$ cat src/rtl/reg_dump_reader_if.sv
// Bus bundle for reg_dump_reader: dump control, core stall handshake,
// register-file read port and the word stream to the sink.
interface reg_dump_reader_if;
  logic        start;
  logic        busy;
  logic        done;
  logic        stall_req;
  logic        stall_ack;
  logic [4:0]  rf_rd_addr;
  logic [31:0] rf_rd_data;
  logic        rf_we_mon;
  logic        dump_valid;
  logic        dump_ready;
  logic [4:0]  dump_addr;
  logic [31:0] dump_data;
  logic        dump_last;

  modport master (
    input  start,
    input  stall_ack,
    input  rf_rd_data,
    input  rf_we_mon,
    input  dump_ready,
    output busy,
    output done,
    output stall_req,
    output rf_rd_addr,
    output dump_valid,
    output dump_addr,
    output dump_data,
    output dump_last
  );

  modport slave (
    output start,
    output stall_ack,
    output rf_rd_data,
    output rf_we_mon,
    output dump_ready,
    input  busy,
    input  done,
    input  stall_req,
    input  rf_rd_addr,
    input  dump_valid,
    input  dump_addr,
    input  dump_data,
    input  dump_last
  );
endinterface

$ cat src/rtl/reg_dump_reader.sv
// Freezes the core, walks register-file indices FIRST_ADDR..LAST_ADDR through the
// rs1 read port and streams each word to a ready/valid sink. All outputs are registered.
module reg_dump_reader #(
  parameter int FIRST_ADDR = 0,
  parameter int LAST_ADDR  = 31
) (
  input  logic              clk,
  input  logic              rst,
  reg_dump_reader_if.master bus
);

  localparam logic [2:0] S_IDLE    = 3'd0;
  localparam logic [2:0] S_REQ     = 3'd1;
  localparam logic [2:0] S_ISSUE   = 3'd2;
  localparam logic [2:0] S_CAPTURE = 3'd3;
  localparam logic [2:0] S_SEND    = 3'd4;
  localparam logic [2:0] S_DONE    = 3'd5;

  localparam logic [4:0] FIRST_IDX = 5'(FIRST_ADDR);
  localparam logic [4:0] LAST_IDX  = 5'(LAST_ADDR);

  logic [2:0]  r_state;
  logic [2:0]  w_state_nxt;
  logic [4:0]  r_cnt;
  logic [4:0]  w_cnt_nxt;
  logic        w_capture;
  logic        w_stall_nxt;
  logic        w_rd_active_nxt;

  logic        r_stall_req;
  logic        r_busy;
  logic        r_done;
  logic [4:0]  r_rd_addr;
  logic        r_dump_valid;
  logic [4:0]  r_dump_addr;
  logic [31:0] r_dump_data;
  logic        r_dump_last;

  function automatic logic is_last(input logic [4:0] idx);
    return (idx == LAST_IDX);
  endfunction

  // Next-state and counter logic; a dropped stall_ack before capture restarts the read of the same index.
  always_comb begin
    w_state_nxt = r_state;
    w_cnt_nxt   = r_cnt;
    w_capture   = 1'b0;
    case (r_state)
      S_IDLE: begin
        if (bus.start) begin
          w_state_nxt = S_REQ;
          w_cnt_nxt   = FIRST_IDX;
        end else begin
          w_state_nxt = S_IDLE;
        end
      end
      S_REQ: begin
        if (bus.stall_ack) begin
          w_state_nxt = S_ISSUE;
        end else begin
          w_state_nxt = S_REQ;
        end
      end
      S_ISSUE: begin
        if (!bus.stall_ack) begin
          w_state_nxt = S_REQ;
        end else if (bus.rf_we_mon) begin
          w_state_nxt = S_ISSUE;
        end else begin
          w_state_nxt = S_CAPTURE;
        end
      end
      S_CAPTURE: begin
        if (!bus.stall_ack) begin
          w_state_nxt = S_REQ;
        end else begin
          w_state_nxt = S_SEND;
          w_capture   = 1'b1;
        end
      end
      S_SEND: begin
        if (!bus.dump_ready) begin
          w_state_nxt = S_SEND;
        end else if (is_last(r_cnt)) begin
          w_state_nxt = S_DONE;
        end else begin
          w_cnt_nxt   = r_cnt + 5'd1;
          // the held word is gone; the next read only starts once the core is frozen again
          w_state_nxt = bus.stall_ack ? S_ISSUE : S_REQ;
        end
      end
      S_DONE: begin
        w_state_nxt = S_IDLE;
      end
      default: begin
        w_state_nxt = S_IDLE;
      end
    endcase
  end

  // Decode of the upcoming state for the registered status outputs.
  always_comb begin
    w_stall_nxt     = 1'b0;
    w_rd_active_nxt = 1'b0;
    case (w_state_nxt)
      S_REQ:     w_stall_nxt = 1'b1;
      S_ISSUE: begin
        w_stall_nxt     = 1'b1;
        w_rd_active_nxt = 1'b1;
      end
      S_CAPTURE: begin
        w_stall_nxt     = 1'b1;
        w_rd_active_nxt = 1'b1;
      end
      S_SEND:    w_stall_nxt = 1'b1;
      default: begin
        w_stall_nxt     = 1'b0;
        w_rd_active_nxt = 1'b0;
      end
    endcase
  end

  // FSM state and index counter.
  always_ff @(posedge clk) begin
    if (!rst) begin
      r_state <= S_IDLE;
      r_cnt   <= FIRST_IDX;
    end else begin
      r_state <= w_state_nxt;
      r_cnt   <= w_cnt_nxt;
    end
  end

  // Registered control outputs, aligned with the state they describe.
  always_ff @(posedge clk) begin
    if (!rst) begin
      r_stall_req  <= 1'b0;
      r_busy       <= 1'b0;
      r_done       <= 1'b0;
      r_rd_addr    <= 5'd0;
      r_dump_valid <= 1'b0;
    end else begin
      r_stall_req  <= w_stall_nxt;
      r_busy       <= (w_state_nxt != S_IDLE);
      r_done       <= (w_state_nxt == S_DONE);
      r_rd_addr    <= w_rd_active_nxt ? w_cnt_nxt : 5'd0;
      r_dump_valid <= (w_state_nxt == S_SEND);
    end
  end

  // Output word: captured once per index and held untouched while the sink stalls.
  always_ff @(posedge clk) begin
    if (!rst) begin
      r_dump_addr <= 5'd0;
      r_dump_data <= 32'd0;
      r_dump_last <= 1'b0;
    end else begin
      if (w_capture) begin
        r_dump_addr <= r_cnt;
        r_dump_data <= bus.rf_rd_data;
      end else begin
        r_dump_addr <= r_dump_addr;
        r_dump_data <= r_dump_data;
      end
      r_dump_last <= (w_state_nxt == S_SEND) &&
                     is_last(w_capture ? r_cnt : r_dump_addr);
    end
  end

  assign bus.stall_req  = r_stall_req;
  assign bus.busy       = r_busy;
  assign bus.done       = r_done;
  assign bus.rf_rd_addr = r_rd_addr;
  assign bus.dump_valid = r_dump_valid;
  assign bus.dump_addr  = r_dump_addr;
  assign bus.dump_data  = r_dump_data;
  assign bus.dump_last  = r_dump_last;

endmodule

$ cat src/flat_wrapper.sv
// flat-port wrapper written by rule: the top's interface ports become plain ports
module reg_dump_reader_flat 
#(
  parameter int FIRST_ADDR = 0,
  parameter int LAST_ADDR  = 31
)
  (clk, rst, bus_start, bus_stall_ack, bus_rf_rd_data, bus_rf_we_mon, bus_dump_ready, bus_busy, bus_done, bus_stall_req, bus_rf_rd_addr, bus_dump_valid, bus_dump_addr, bus_dump_data, bus_dump_last);
  reg_dump_reader_if bus_i ();
  input  logic clk;
  input  logic rst;
  input wire logic [$bits(bus_i.start)-1:0] bus_start;
  input wire logic [$bits(bus_i.stall_ack)-1:0] bus_stall_ack;
  input wire logic [$bits(bus_i.rf_rd_data)-1:0] bus_rf_rd_data;
  input wire logic [$bits(bus_i.rf_we_mon)-1:0] bus_rf_we_mon;
  input wire logic [$bits(bus_i.dump_ready)-1:0] bus_dump_ready;
  output wire logic [$bits(bus_i.busy)-1:0] bus_busy;
  output wire logic [$bits(bus_i.done)-1:0] bus_done;
  output wire logic [$bits(bus_i.stall_req)-1:0] bus_stall_req;
  output wire logic [$bits(bus_i.rf_rd_addr)-1:0] bus_rf_rd_addr;
  output wire logic [$bits(bus_i.dump_valid)-1:0] bus_dump_valid;
  output wire logic [$bits(bus_i.dump_addr)-1:0] bus_dump_addr;
  output wire logic [$bits(bus_i.dump_data)-1:0] bus_dump_data;
  output wire logic [$bits(bus_i.dump_last)-1:0] bus_dump_last;
  assign bus_i.start = bus_start;
  assign bus_i.stall_ack = bus_stall_ack;
  assign bus_i.rf_rd_data = bus_rf_rd_data;
  assign bus_i.rf_we_mon = bus_rf_we_mon;
  assign bus_i.dump_ready = bus_dump_ready;
  assign bus_busy = bus_i.busy;
  assign bus_done = bus_i.done;
  assign bus_stall_req = bus_i.stall_req;
  assign bus_rf_rd_addr = bus_i.rf_rd_addr;
  assign bus_dump_valid = bus_i.dump_valid;
  assign bus_dump_addr = bus_i.dump_addr;
  assign bus_dump_data = bus_i.dump_data;
  assign bus_dump_last = bus_i.dump_last;
  reg_dump_reader #(.FIRST_ADDR(FIRST_ADDR), .LAST_ADDR(LAST_ADDR)) u_core (.clk(clk), .rst(rst), .bus(bus_i));
endmodule
$ cat config.mk
export PLATFORM = ihp-sg13g2
export DESIGN_NAME = reg_dump_reader_flat
export DESIGN_NICKNAME = d
export VERILOG_FILES = /design/src/rtl/reg_dump_reader_if.sv /design/src/rtl/reg_dump_reader.sv /design/src/flat_wrapper.sv
export SDC_FILE = /design/constraint.sdc
export NUM_CORES = 1
export LEC_CHECK = 0
export BUFFER_PORTS_ARGS = -buffer_cell sg13g2_buf_2
export CAP_MARGIN = 10
export CORE_AREA = 25 25 133 136
export CTS_CLUSTER_DIAMETER = 200
export DETAILED_ROUTE_END_ITERATION = 10
export DIE_AREA = 0 0 158 161
export PLACE_DENSITY = 0.67
export SKIP_CTS_REPAIR_TIMING = 1
export SYNTH_ARGS = -nofsm -noshare
export SYNTH_HDL_FRONTEND = slang
export SYNTH_SLANG_ARGS = --single-unit
$ cat constraint.sdc
create_clock -name clk -period 1.1 [get_ports clk]
set_input_delay 0.11 -clock clk [delete_from_list [all_inputs] [get_ports clk]]
set_output_delay 0.11 -clock clk [all_outputs]
set_load 0.1 [all_outputs]
After elaboration in Yosys (flattened, before gate mapping)
Index checks and enable logic that the tools add are counted.

storage, ports and cells
  input bits = 38
  flip-flop bits (word level) = 55

operators by class
  multiplexer cells = 17
  equal/unequal tests = 11
  reductions and logical operators = 6
  $add $sub $neg = 1

operators with widths
  operator                                        number
  two-way mux 5 bit                               4
  case mux 3 bit (5 select lines)                 1
  == test 3 x 2 -> 1 bit (second input constant)  4
  two-way mux 3 bit                               4
  == test 5 bit (second input constant)           2
  case mux 5 bit (2 select lines)                 1
  == test 3 bit (second input constant)           3
  == test 3 x 1 -> 1 bit (second input constant)  2
  two-way mux 1 bit                               6
  adder 5 x 1 -> 5 bit (second input constant)    1
  OR reduction 4 bit                              1
  logical NOT 3 bit                               1
  nonzero test 3 bit                              1
  two-way mux 2 bit                               1
  AND reduction 2 bit                             1
  OR reduction 2 bit                              1
  logical AND 1 bit                               1

Logic depth before layout (Yosys ltp)
Gate-level depths: netlist (run 1).

  depth in word-level cells = 8
  gate-level depth with buffers = 7
  gate-level depth less buffers = 5

Worst setup path before layout (run 1)
Ideal clock, no wire load.

  path kind = register to register
  from = reg u_core.r_state[1]
  to = reg u_core.r_stall_req (netlist: u_core.bus.stall_req)
  path buffers = 0
  path slack = 0.076 ns
  cell stages (with the launch flop) = 6
  data required time = 0.982 ns
  data arrival time = 0.907 ns
  path through = dfrbpq_1 nor2_2 mux2_1 a221oi_1 nand4_1 and3_1

on the way
  word-level cells in the longest chain between the ends = 5
  elaborated cells on any way between the ends = 12
  classes of those cells = 8 x eq/ne; 2 x mux; 2 x reduce/logical

RTL lines
  item                                            RTL line                source
  from (decl)                                     reg_dump_reader.sv:22   logic [2:0] r_state;
  from (signal assigned)                          reg_dump_reader.sv:129  r_state <= w_state_nxt;
  == test 3 bit (tied with other cells)           reg_dump_reader.sv:48   case (r_state)
  case mux 3 bit (5 select lines) *               reg_dump_reader.sv:48
  == test 3 x 1 -> 1 bit (tied with other cells)  reg_dump_reader.sv:105  case (w_state_nxt)
  OR reduction 4 bit (no source line) *           -
  two-way mux 1 bit *                             reg_dump_reader.sv:105
  to (signal assigned)                            reg_dump_reader.sv:143  r_stall_req <= w_stall_nxt;
  to (decl)                                       reg_dump_reader.sv:30   logic r_stall_req;

Mark *: on every way between the ends. The rest lies on a longest branch, timed or not.
A chain may end at the register's enable or synchronous reset.

Worst setup path after layout (run 1)
  from = reg u_core.r_state[0]
  to = reg u_core.r_stall_req (netlist: u_core.bus.stall_req)

Same word-level chain as after synthesis.

==> results of run 1 <==
worst min-delay path by stage:
stage                                to  depth (start not counted)
6_report       u_core.bus.dump_data[14]                          2
5_1_grt        u_core.bus.dump_data[19]                          2
4_1_cts        u_core.bus.dump_data[14]                          2
3_5_place_dp   u_core.bus.dump_data[14]                          2
3_3_place_gp   u_core.bus.dump_data[14]                          2
2_1_floorplan  u_core.bus.rf_rd_addr[1]                          2
placed cells by master (no fill, tap or decap):
cell,count
nand4_1,3
buf_4,13
nor2_1,5
buf_8,3
dfrbpq_1,51
nor4_1,1
o21ai_1,6
nand2_1,7
nor2b_1,2
a22oi_1,3
inv_1,8
nand3b_1,1
nor2_2,1
mux2_2,1
nor3_1,1
and2_1,47
dfrbpq_2,4
buf_1,27
nand3_1,1
and3_1,1
mux2_1,37
or3_1,1
tiehi,55
a21oi_1,7
a221oi_1,4
or2_1,1
and2_2,3
nor3_2,1
xor2_1,1
buf_2,87
nand2b_1,5
and4_1,1
registers in the layout (all words and copies together) (netlist names):
| name | flops |
|---|---|
| u_core.bus.busy | 1 |
| u_core.bus.done | 1 |
| u_core.bus.dump_addr | 5 |
| u_core.bus.dump_data | 32 |
| u_core.bus.dump_last | 1 |
| u_core.bus.dump_valid | 1 |
| u_core.bus.rf_rd_addr | 5 |
| u_core.bus.stall_req | 1 |
| u_core.r_cnt | 5 |
| u_core.r_state | 3 |
layer usage:
metal | share of wire, % | routed length (um) | vias up
Metal3 | 47 | 4410 | 19
Metal5 | 0 | 0 | -
Metal4 | 1.0 | 96 | 0
Metal2 | 52 | 4840 | 809
Metal1 | - | - | 1064
power breakdown:
part / internal (mW) / switching, mW
sequential: 2.72 / 0.00723
combinational: 0.0955 / 0.149
clock: 0.304 / 0.397
total: 3.12 / 0.554
cells by family after synthesis:
| group | synth area share [%] |
|---|---|
| AO/OA/AOI/OAI | 4.56 |
| flip-flops | 58.9 |
| AND/OR/NAND/NOR | 16.4 |
| buffers and inverters | 4.52 |
| other | 0.159 |
| XOR/XNOR | 0.317 |
| multiplexers | 15.1 |
worst max-delay path, delay by kind of cell, from the launching register on:
family	cells	cell delay, ns
multiplexers	1	0.18
AO/OA/AOI/OAI	1	0.20
flip-flops	1	0.21
AND/OR/NAND/NOR	3	0.41
cell type report:
class / instances / area, sq um
Fill cell: 654 / 5320
Clock buffer: 9 / 131
Timing Repair Buffer: 121 / 1110
Clock inverter: 1 / 5.44
Tie cell: 55 / 399
Inverter: 7 / 38.1
Sequential cell: 55 / 2700
Multi-Input combinational cell: 141 / 1670
==> summary.txt, run 1 <==
Worst setup path
  – Crit end category: flip-flop
  – RR Endpoint: u_core.bus.stall_req
  – Reg2Reg Depth: 5
  – Crit-path max cell delay: about 0.21 ns
  – Crit-path cells: nor2_2, mux2_1, a221oi_1, nand4_1, and3_1
  – WP data arrival: 1.24 ns
  – R2r setup slk: -0.02 ns
  – Worst setup SP type: flip-flop
  – Critical path class: reg2reg
  – CP max-delay cell: dfrbpq_2
  – Reg2reg start: u_core.r_state[0]
  – Worst Setup EP: u_core.bus.stall_req
  – Critical path required time: roughly 1.2 ns
  – Critical path launch point: u_core.r_state[0]
  – Crit-path max FO: 5

Timing
  – Worst setup margin: -0.0233 ns
  – Endpoints failing hold: 0
  – Peak Freq: around 0.89 GHz
  – Max-fanout violation count: 0
  – Worst Tran Pin Value: around 0.24 ns
  – Layout Skew: roughly 0.0055 ns
  – Min Clock Period, post-route: about 1.1 ns
  – Fin crit share: 102%
  – Setup violators final: 2
  – Setup TNS: -0.0368 ns
  – RSZ-0062 raised after global routing: true
  – Slew Viols, Final: 0
  – Slew headroom: between 90% and 100%
  – Fin Hold WS: roughly 0.09 ns

Power
  – Total Power: between 3 and 4 mW
  – Power density cells: 606 mW/mm^2
  – Peak supply drop: 0.00556 V
  – Leak: 361 nW

Floorplanning
  – CORE AREA: 0.0114 sq mm
  – Die ar.: 0.0254 sq mm
  – # rows: 28
  – I/O pin count: 85
  – Die width: 158 um
  – Taps Inserted: 0
  – Starting Density: approximately 40%
  – Die height: roughly 160 um

Global routing
  – GR Layer Usage Metal3: under 10%
  – First-pass GRT wire length: approximately 14000 um
  – Busiest layer in global routing: Metal2
  – Metal2 Track Usage GR: between 10% and 20%
  – Initial antenna violation count: 0
  – Largest net degree at the start of global routing: 9
  – Metal4 Use GR: 0%
  – Total congestion overflow: 0
  – Gr usage total: just under 5%
  – Vias in the first global route: between 2000 and 2500

Clock network
  – Reg clk slew, reported paths: roughly 0.050 ns
  – CTS Buf Count: 9
  – Clock Sinks: 55
  – Clock latency on the worst-skew pair: between 0.2 and 0.25 ns
  – CTS tree: built
  – CTS Root Cell: buf_4
  – CTS max path bufs: 2
  – CTS H-Tree Depth: 3

Detailed routing
  – Routed vias/inst: between 4 and 5
  – DRC viols: 0
  – Post-DR wirelength/cell: around 24 um
  – Vias: ~1900
  – Final WL: 9340 um
  – Drt first pass iters: 4
  – DRT antenna net count: 0
  – DR iter-0 viols: 54

Yosys
  – Most frequent cell after synthesis: dfrbpq_1
  – Synth top area cells: dfrbpq_1 (59%), mux2_1 (15%), and2_1 (9.7%)
  – Synth cell count leaders: dfrbpq_1 (55), and2_1 (49), mux2_1 (37)
  – Synthesized flop and latch total: 55
  – Synth area leader: dfrbpq_1
  – Synthesized area: around 0.0046 sq mm
  – Mapped Cells: ~220
  – Seq/Total Area, Yosys: approximately three fifths
  – Synth cell types: 29
  – Ys flop type: dfrbpq_1
  – Area fraction of the dominant cell type after synthesis: between 50% and 60%
  – Yosys warns: 1
  – Avg Inst Size Synth: ~21 sq um

Cells and area
  – Layout cell share with drive strength beyond 1: just under 30%
  – Fin area: about 0.006 sq mm
  – Post-layout util: a little over half
  – Non-filler cells, final: about 390
  – Synth-to-layout area growth: 32.6%
  – Nets: between 400 and 500
  – Diode count: 0

Run status
  – Run status: complete, but fails checks
  – Failing checks: setup timing

Hold path
  – Hold_sp: rst
  – Min-delay worst type: in2reg

Placed design
  – Placed cell count: 369
  – Routability cong.: between 0.5 and 0.6
  – Dpl hpwl: between 7000 and 8000 um
  – PortBufs: 84
  – Post-DP Area: ~0.0058 sq mm
  – Worst slack, placed: -0.0753 ns

Job
  – Max Cap Violations: 0
No activity file was read; power rests on OpenSTA's default activity.
==> run 2: changes to the inputs <==
- SETUP_SLACK_MARGIN: unset -> 0.2
==> summary.txt, run 2 (synthesis gave the netlist of run 1 again) <==
Floorplanning
  – # rows: 28 (unchanged)
  – CORE AREA: 0.0114 sq mm (unchanged)
  – Die ar.: 0.0254 sq mm (unchanged)
  – Taps Inserted: 0 (unchanged)
  – I/O pin count: 85 (unchanged)
  – Die width: 158 um (unchanged)
  – Die height: 161 um (unchanged)
  – Starting Density: 40.2% (unchanged)

Cells and area
  – Diode count: 0 (unchanged)
  – Number of flip-flops under the largest register name: 32 (unchanged)
  – Fin area: 0.00648 sq mm (+6.9%)
  – Layout cell share with drive strength beyond 1: 34.3% (+5.3 points)
  – Synth-to-layout area growth: 41.8%
  – Nets: 439 (+2.6%)
  – Most frequent cells in the layout: buf_2 (88), tiehi (55), dfrbpq_1 (46)
  – Most common cell after layout, fill and taps aside: buf_2

Timing
  – Max-fanout violation count: 0 (unchanged)
  – Setup violators final: 0 (-2)
  – Endpoints failing hold: 0 (unchanged)
  – Slew headroom: 91.0% (+0.41 points)
  – Peak Freq: 0.918 GHz (+3.1%)
  – Worst setup margin: 0.0104 ns (+0.0337 ns)
  – Slew Viols, Final: 0 (unchanged)
  – Fin crit share: 99.1% (-3.1 points)
  – Layout Skew: 0.00288 ns (-0.00266 ns)
  – RSZ-0062 raised after global routing: true
  – Min Clock Period, post-route: 1.09 ns (-0.0337 ns)
  – Worst Tran Pin Value: 0.226 ns (-0.0102 ns)

Placed design
  – PortBufs: 84 (unchanged)
  – Routability cong.: 0.533 (+3.6%)
  – Dpl hpwl: 7370 um (-4.0%)
  – Worst slack, placed: 0.0190 ns (+0.0943 ns)
  – Post-DP Area: 0.00585 sq mm (+0.50%)

Power
  – Total Power: 3.76 mW (+2.4%)
  – Peak supply drop: 0.00474 V (-15%)
  – Power density cells: 580 mW/mm^2 (-4.2%)
  – Leak: 345 nW (-4.6%)

Detailed routing
  – Post-DR wirelength/cell: 23.6 um (-1.6%)
  – Final WL: 9570 um (+2.5%)
  – Metal3 WL post-DR: 4610 um (+4.7%)
  – Metal4 wire len: 84 um (-13%)
  – DR iter-0 viols: 117 (+120%)
  – Metal2 Routed Length: 4880 um (+0.79%)
  – Drt first pass iters: 4 (unchanged)
  – Vias: 1926 (+1.8%)
  – DRT antenna net count: 0 (unchanged)
  – Routed vias/inst: 4.76 (-2.2%)
  – DRC viols: 0 (unchanged)

Clock network
  – Clock Sinks: 55 (unchanged)
  – CTS max path bufs: 2 (unchanged)
  – CTS Buf Count: 9 (unchanged)
  – CTS Root Cell: buf_4
  – Clock latency on the worst-skew pair: 0.23 ns (about the same)
  – CTS tree: built
  – CTS H-Tree Depth: 3 (unchanged)
  – Reg clk slew, reported paths: 0.05 ns (about the same)

Global routing
  – First-pass GRT wire length: 13400 um (-1.9%)
  – Vias in the first global route: 1989 (-1.5%)
  – Gr usage total: 4.92% (-0.027 points)
  – Largest net degree at the start of global routing: 9 (unchanged)
  – Total congestion overflow: 0 (unchanged)
  – Initial antenna violation count: 0 (unchanged)

Worst setup path
  – WP data arrival: 1.22 ns (-0.02 ns)
  – Critical path class: reg2reg
  – Worst setup SP type: flip-flop
  – Critical path required time: 1.23 ns (about the same)
  – Crit end category: flip-flop
  – Crit-path max FO: 7 (+2)

Hold path
  – Min-delay worst type: in2reg

Job
  – Max Cap Violations: 0 (unchanged)

Run status
  – Run status: finished, final reports clean
run 2: stage by stage:
step / TNS [ns] / hold slack, ns / utilization (%) / instances
after floorplan: 0 / 0.274 / - / 269
after global placement: 0 / 0.350 / 51.4 / 366
after detailed placement: 0 / 0.365 / 51.4 / 366
after CTS: 0 / 0.120 / 52.9 / 381
after global routing: -1.43 / 0.104 / 57.0 / 405
final: 0 / 0.135 / 57.0 / 405
run 2: cell type report:
class / instances / area [sq um]
inverter: 7 / 38.1
sequential: 55 / 2710
tie: 55 / 399
multi-input combinational: 141 / 1740
timing repair buffer: 132 / 1420
fill: 639 / 4900
clock buffer: 14 / 167
clock inverter: 1 / 5.44
run 2: worst max-delay path, stage by stage (launching register included):
cell      delay (ns)
dfrbpq_2        0.22
buf_2           0.09
and2_2          0.11
and2_2          0.14
buf_16          0.10
buf_16          0.07
mux2_2          0.17
and2_1          0.08
run 2: path summary, 6_finish.rpt:
path | cells after the start | to | slack (ns) | from
setup / recovery | 7 | u_core.bus.dump_addr[1] | 0.01 | u_core.r_state[1]
hold / removal | 3 | u_core.bus.dump_data[26] | 0.13 | bus_rf_rd_data[26]
setup reg to reg | 7 | u_core.bus.dump_addr[1] | 0.01 | u_core.r_state[1]
hold reg to reg | 4 | u_core.bus.dump_last | 0.39 | u_core.bus.dump_addr[2]
run 2: per-layer routing:
| metal | part of all wire (%) | track usage, % | up-vias |
|---|---|---|---|
| Metal2 | 51 | 11.3 | 817 |
| Metal1 | - | - | 1093 |
| Metal3 | 48 | 8.58 | 16 |
| Metal5 | 0 | 0 | - |
| Metal4 | 0.88 | 0 | 0 |
run 2: power breakdown:
group          switching, mW  internal, mW
clock                  0.427         0.356
sequential           0.00851          2.72
combinational          0.151         0.100
==> run 3: changes to the inputs <==
- HOLD_SLACK_MARGIN: unset -> 0.05
- MAX_ROUTING_LAYER: unset -> Metal4
- PLACE_DENSITY: 0.67 -> unset
- PLACE_DENSITY_LB_ADDON: unset -> 0.05
==> summary.txt, run 3 (synthesis gave the netlist of run 1 again) <==
Run status
  – Run status: finished, final reports clean

Cells and area
  – FF/Latch Area: 0.00271 sq mm (about the same)
  – Layout cell share with drive strength beyond 1: 32.3% (-2.1 points)
  – Synth-to-layout area growth: 39.6%
  – Multi-input gate area: 0.00171 sq mm (-1.6%)
  – Nets: 436 (-0.68%)
  – Non-filler cells, final: 403 (-0.49%)
  – Most frequent cells in the layout: buf_2 (86), tiehi (55), and2_1 (46)
  – Fin area: 0.00638 sq mm (-1.6%)
  – Number of flip-flops under the largest register name: 32 (unchanged)
  – Diode count: 0 (unchanged)
  – Post-layout util: 56.1% (-0.89 points)
  – Most common cell after layout, fill and taps aside: buf_2
  – Fill cells: 648 (+1.4%)

Timing
  – Layout Skew: 0.00800 ns (+0.00513 ns)
  – Setup TNS: 0 ns (unchanged)
  – Fin Hold WS: 0.0953 ns (-0.0394 ns)
  – RSZ-0062 raised after global routing: true
  – Fin crit share: 96.5% (-2.5 points)
  – Slew headroom: 89.9% (-1.1 points)
  – Worst setup margin: 0.0383 ns (+0.0279 ns)
  – Setup violators final: 0 (unchanged)
  – Worst Tran Pin Value: 0.253 ns (+0.0266 ns)
  – Min Clock Period, post-route: 1.06 ns (-0.0279 ns)
  – Peak Freq: 0.942 GHz (+2.6%)
  – Slew Viols, Final: 0 (unchanged)
  – Max-fanout violation count: 0 (unchanged)
  – Endpoints failing hold: 0 (unchanged)

Floorplanning
  – Taps Inserted: 0 (unchanged)
  – Die ar.: 0.0254 sq mm (unchanged)
  – I/O pin count: 85 (unchanged)
  – Die height: 161 um (unchanged)
  – Die width: 158 um (unchanged)
  – CORE AREA: 0.0114 sq mm (unchanged)
  – # rows: 28 (unchanged)
  – Starting Density: 40.2% (unchanged)

Placed design
  – Routability cong.: 0.605 (+13%)
  – Dpl hpwl: 7510 um (+1.9%)
  – Post-DP Area: 0.00583 sq mm (-0.37%)
  – PortBufs: 84 (unchanged)
  – Placed cell count: 364 (-0.55%)
  – Worst slack, placed: 0.0236 ns (+0.00464 ns)

Clock network
  – CTS Root Cell: buf_4
  – Reg clk slew, reported paths: 0.05 ns (about the same)
  – CTS max path bufs: 2 (unchanged)
  – Clock latency on the worst-skew pair: 0.24 ns (about the same)
  – CTS tree: built
  – Clock Sinks: 55 (unchanged)
  – CTS H-Tree Depth: 3 (unchanged)
  – CTS Buf Count: 9 (unchanged)

Detailed routing
  – Metal2 Routed Length: 4990 um (+2.3%)
  – DR iter-0 viols: 70 (-40%)
  – Vias: 1910 (-0.83%)
  – DRC viols: 0 (unchanged)
  – DRT antenna net count: 0 (unchanged)
  – Drt first pass iters: 4 (unchanged)
  – Metal3 WL post-DR: 4270 um (-7.5%)
  – Metal4 wire len: 37 um (-56%)
  – Final WL: 9290 um (-2.9%)
  – Routed vias/inst: 4.74 (-0.34%)
  – Post-DR wirelength/cell: 23.1 um (-2.4%)

Power
  – Leak: 348 nW (+0.79%)
  – Total Power: 3.77 mW (+0.25%)
  – Peak supply drop: 0.00664 V (+40%)
  – Power density cells: 591 mW/mm^2 (+1.8%)

Hold path
  – Min-delay worst type: in2reg

Worst setup path
  – Critical path required time: 1.22 ns (about the same)
  – Critical path class: reg2reg
  – Worst setup SP type: flip-flop
  – Crit end category: flip-flop
  – Crit-path max FO: 5 (-2)
  – WP data arrival: 1.18 ns (-0.04 ns)

Global routing
  – Initial antenna violation count: 0 (unchanged)
  – First-pass GRT wire length: 13700 um (+2.1%)
  – Gr usage total: 6.85% (+1.9 points)
  – Largest net degree at the start of global routing: 9 (unchanged)
  – Vias in the first global route: 2050 (+3.1%)
  – Total congestion overflow: 0 (unchanged)

Job
  – Max Cap Violations: 0 (unchanged)
## run 3: cell types whose count changed in the layout (fill, tap and decap cells not counted), sizes merged
cell	delta
buf	-2
## run 3: cell type report
| type | count | share of cell area [%] |
|---|---|---|
| clock buffer | 15 | 2.73 |
| clock inverter | 1 | 0.0853 |
| inverter | 7 | 0.597 |
| multi-input combinational | 141 | 26.8 |
| sequential | 55 | 42.5 |
| tie | 55 | 6.26 |
| timing repair buffer | 129 | 21.0 |
## run 3: final timing paths
path | from | to | slack (ns) | cells after the start
max reg2reg | u_core.r_state[0] | u_core.bus.stall_req | 0.04 | 5
min | rst | u_core.bus.dump_data[10] | 0.1 | 2
max | u_core.r_state[0] | u_core.bus.stall_req | 0.04 | 5
min reg2reg | u_core.bus.dump_data[6] | u_core.bus.dump_data[6] | 0.39 | 2
## run 3: routing by layer
metal   global-route usage (%)  vias to the layer above  part of all wire, %
Metal5                       -                        -                    0
Metal4                       0                        0                 0.40
Metal3                    8.18                       10                   46
Metal2                    12.0                      811                   54
Metal1                       -                     1089                    -
## run 3: critical path: stages (launching register included)
cell      delay (ns)
dfrbpq_2        0.21
nor2_2          0.10
mux2_1          0.19
a221oi_1        0.17
nand4_1         0.16
and3_1          0.12
## run 3: report_power, final
part / switching (mW) / internal, mW
Combinational: 0.150 / 0.100
Clock: 0.429 / 0.366
Sequential: 0.00721 / 2.72
Total: 0.586 / 3.19
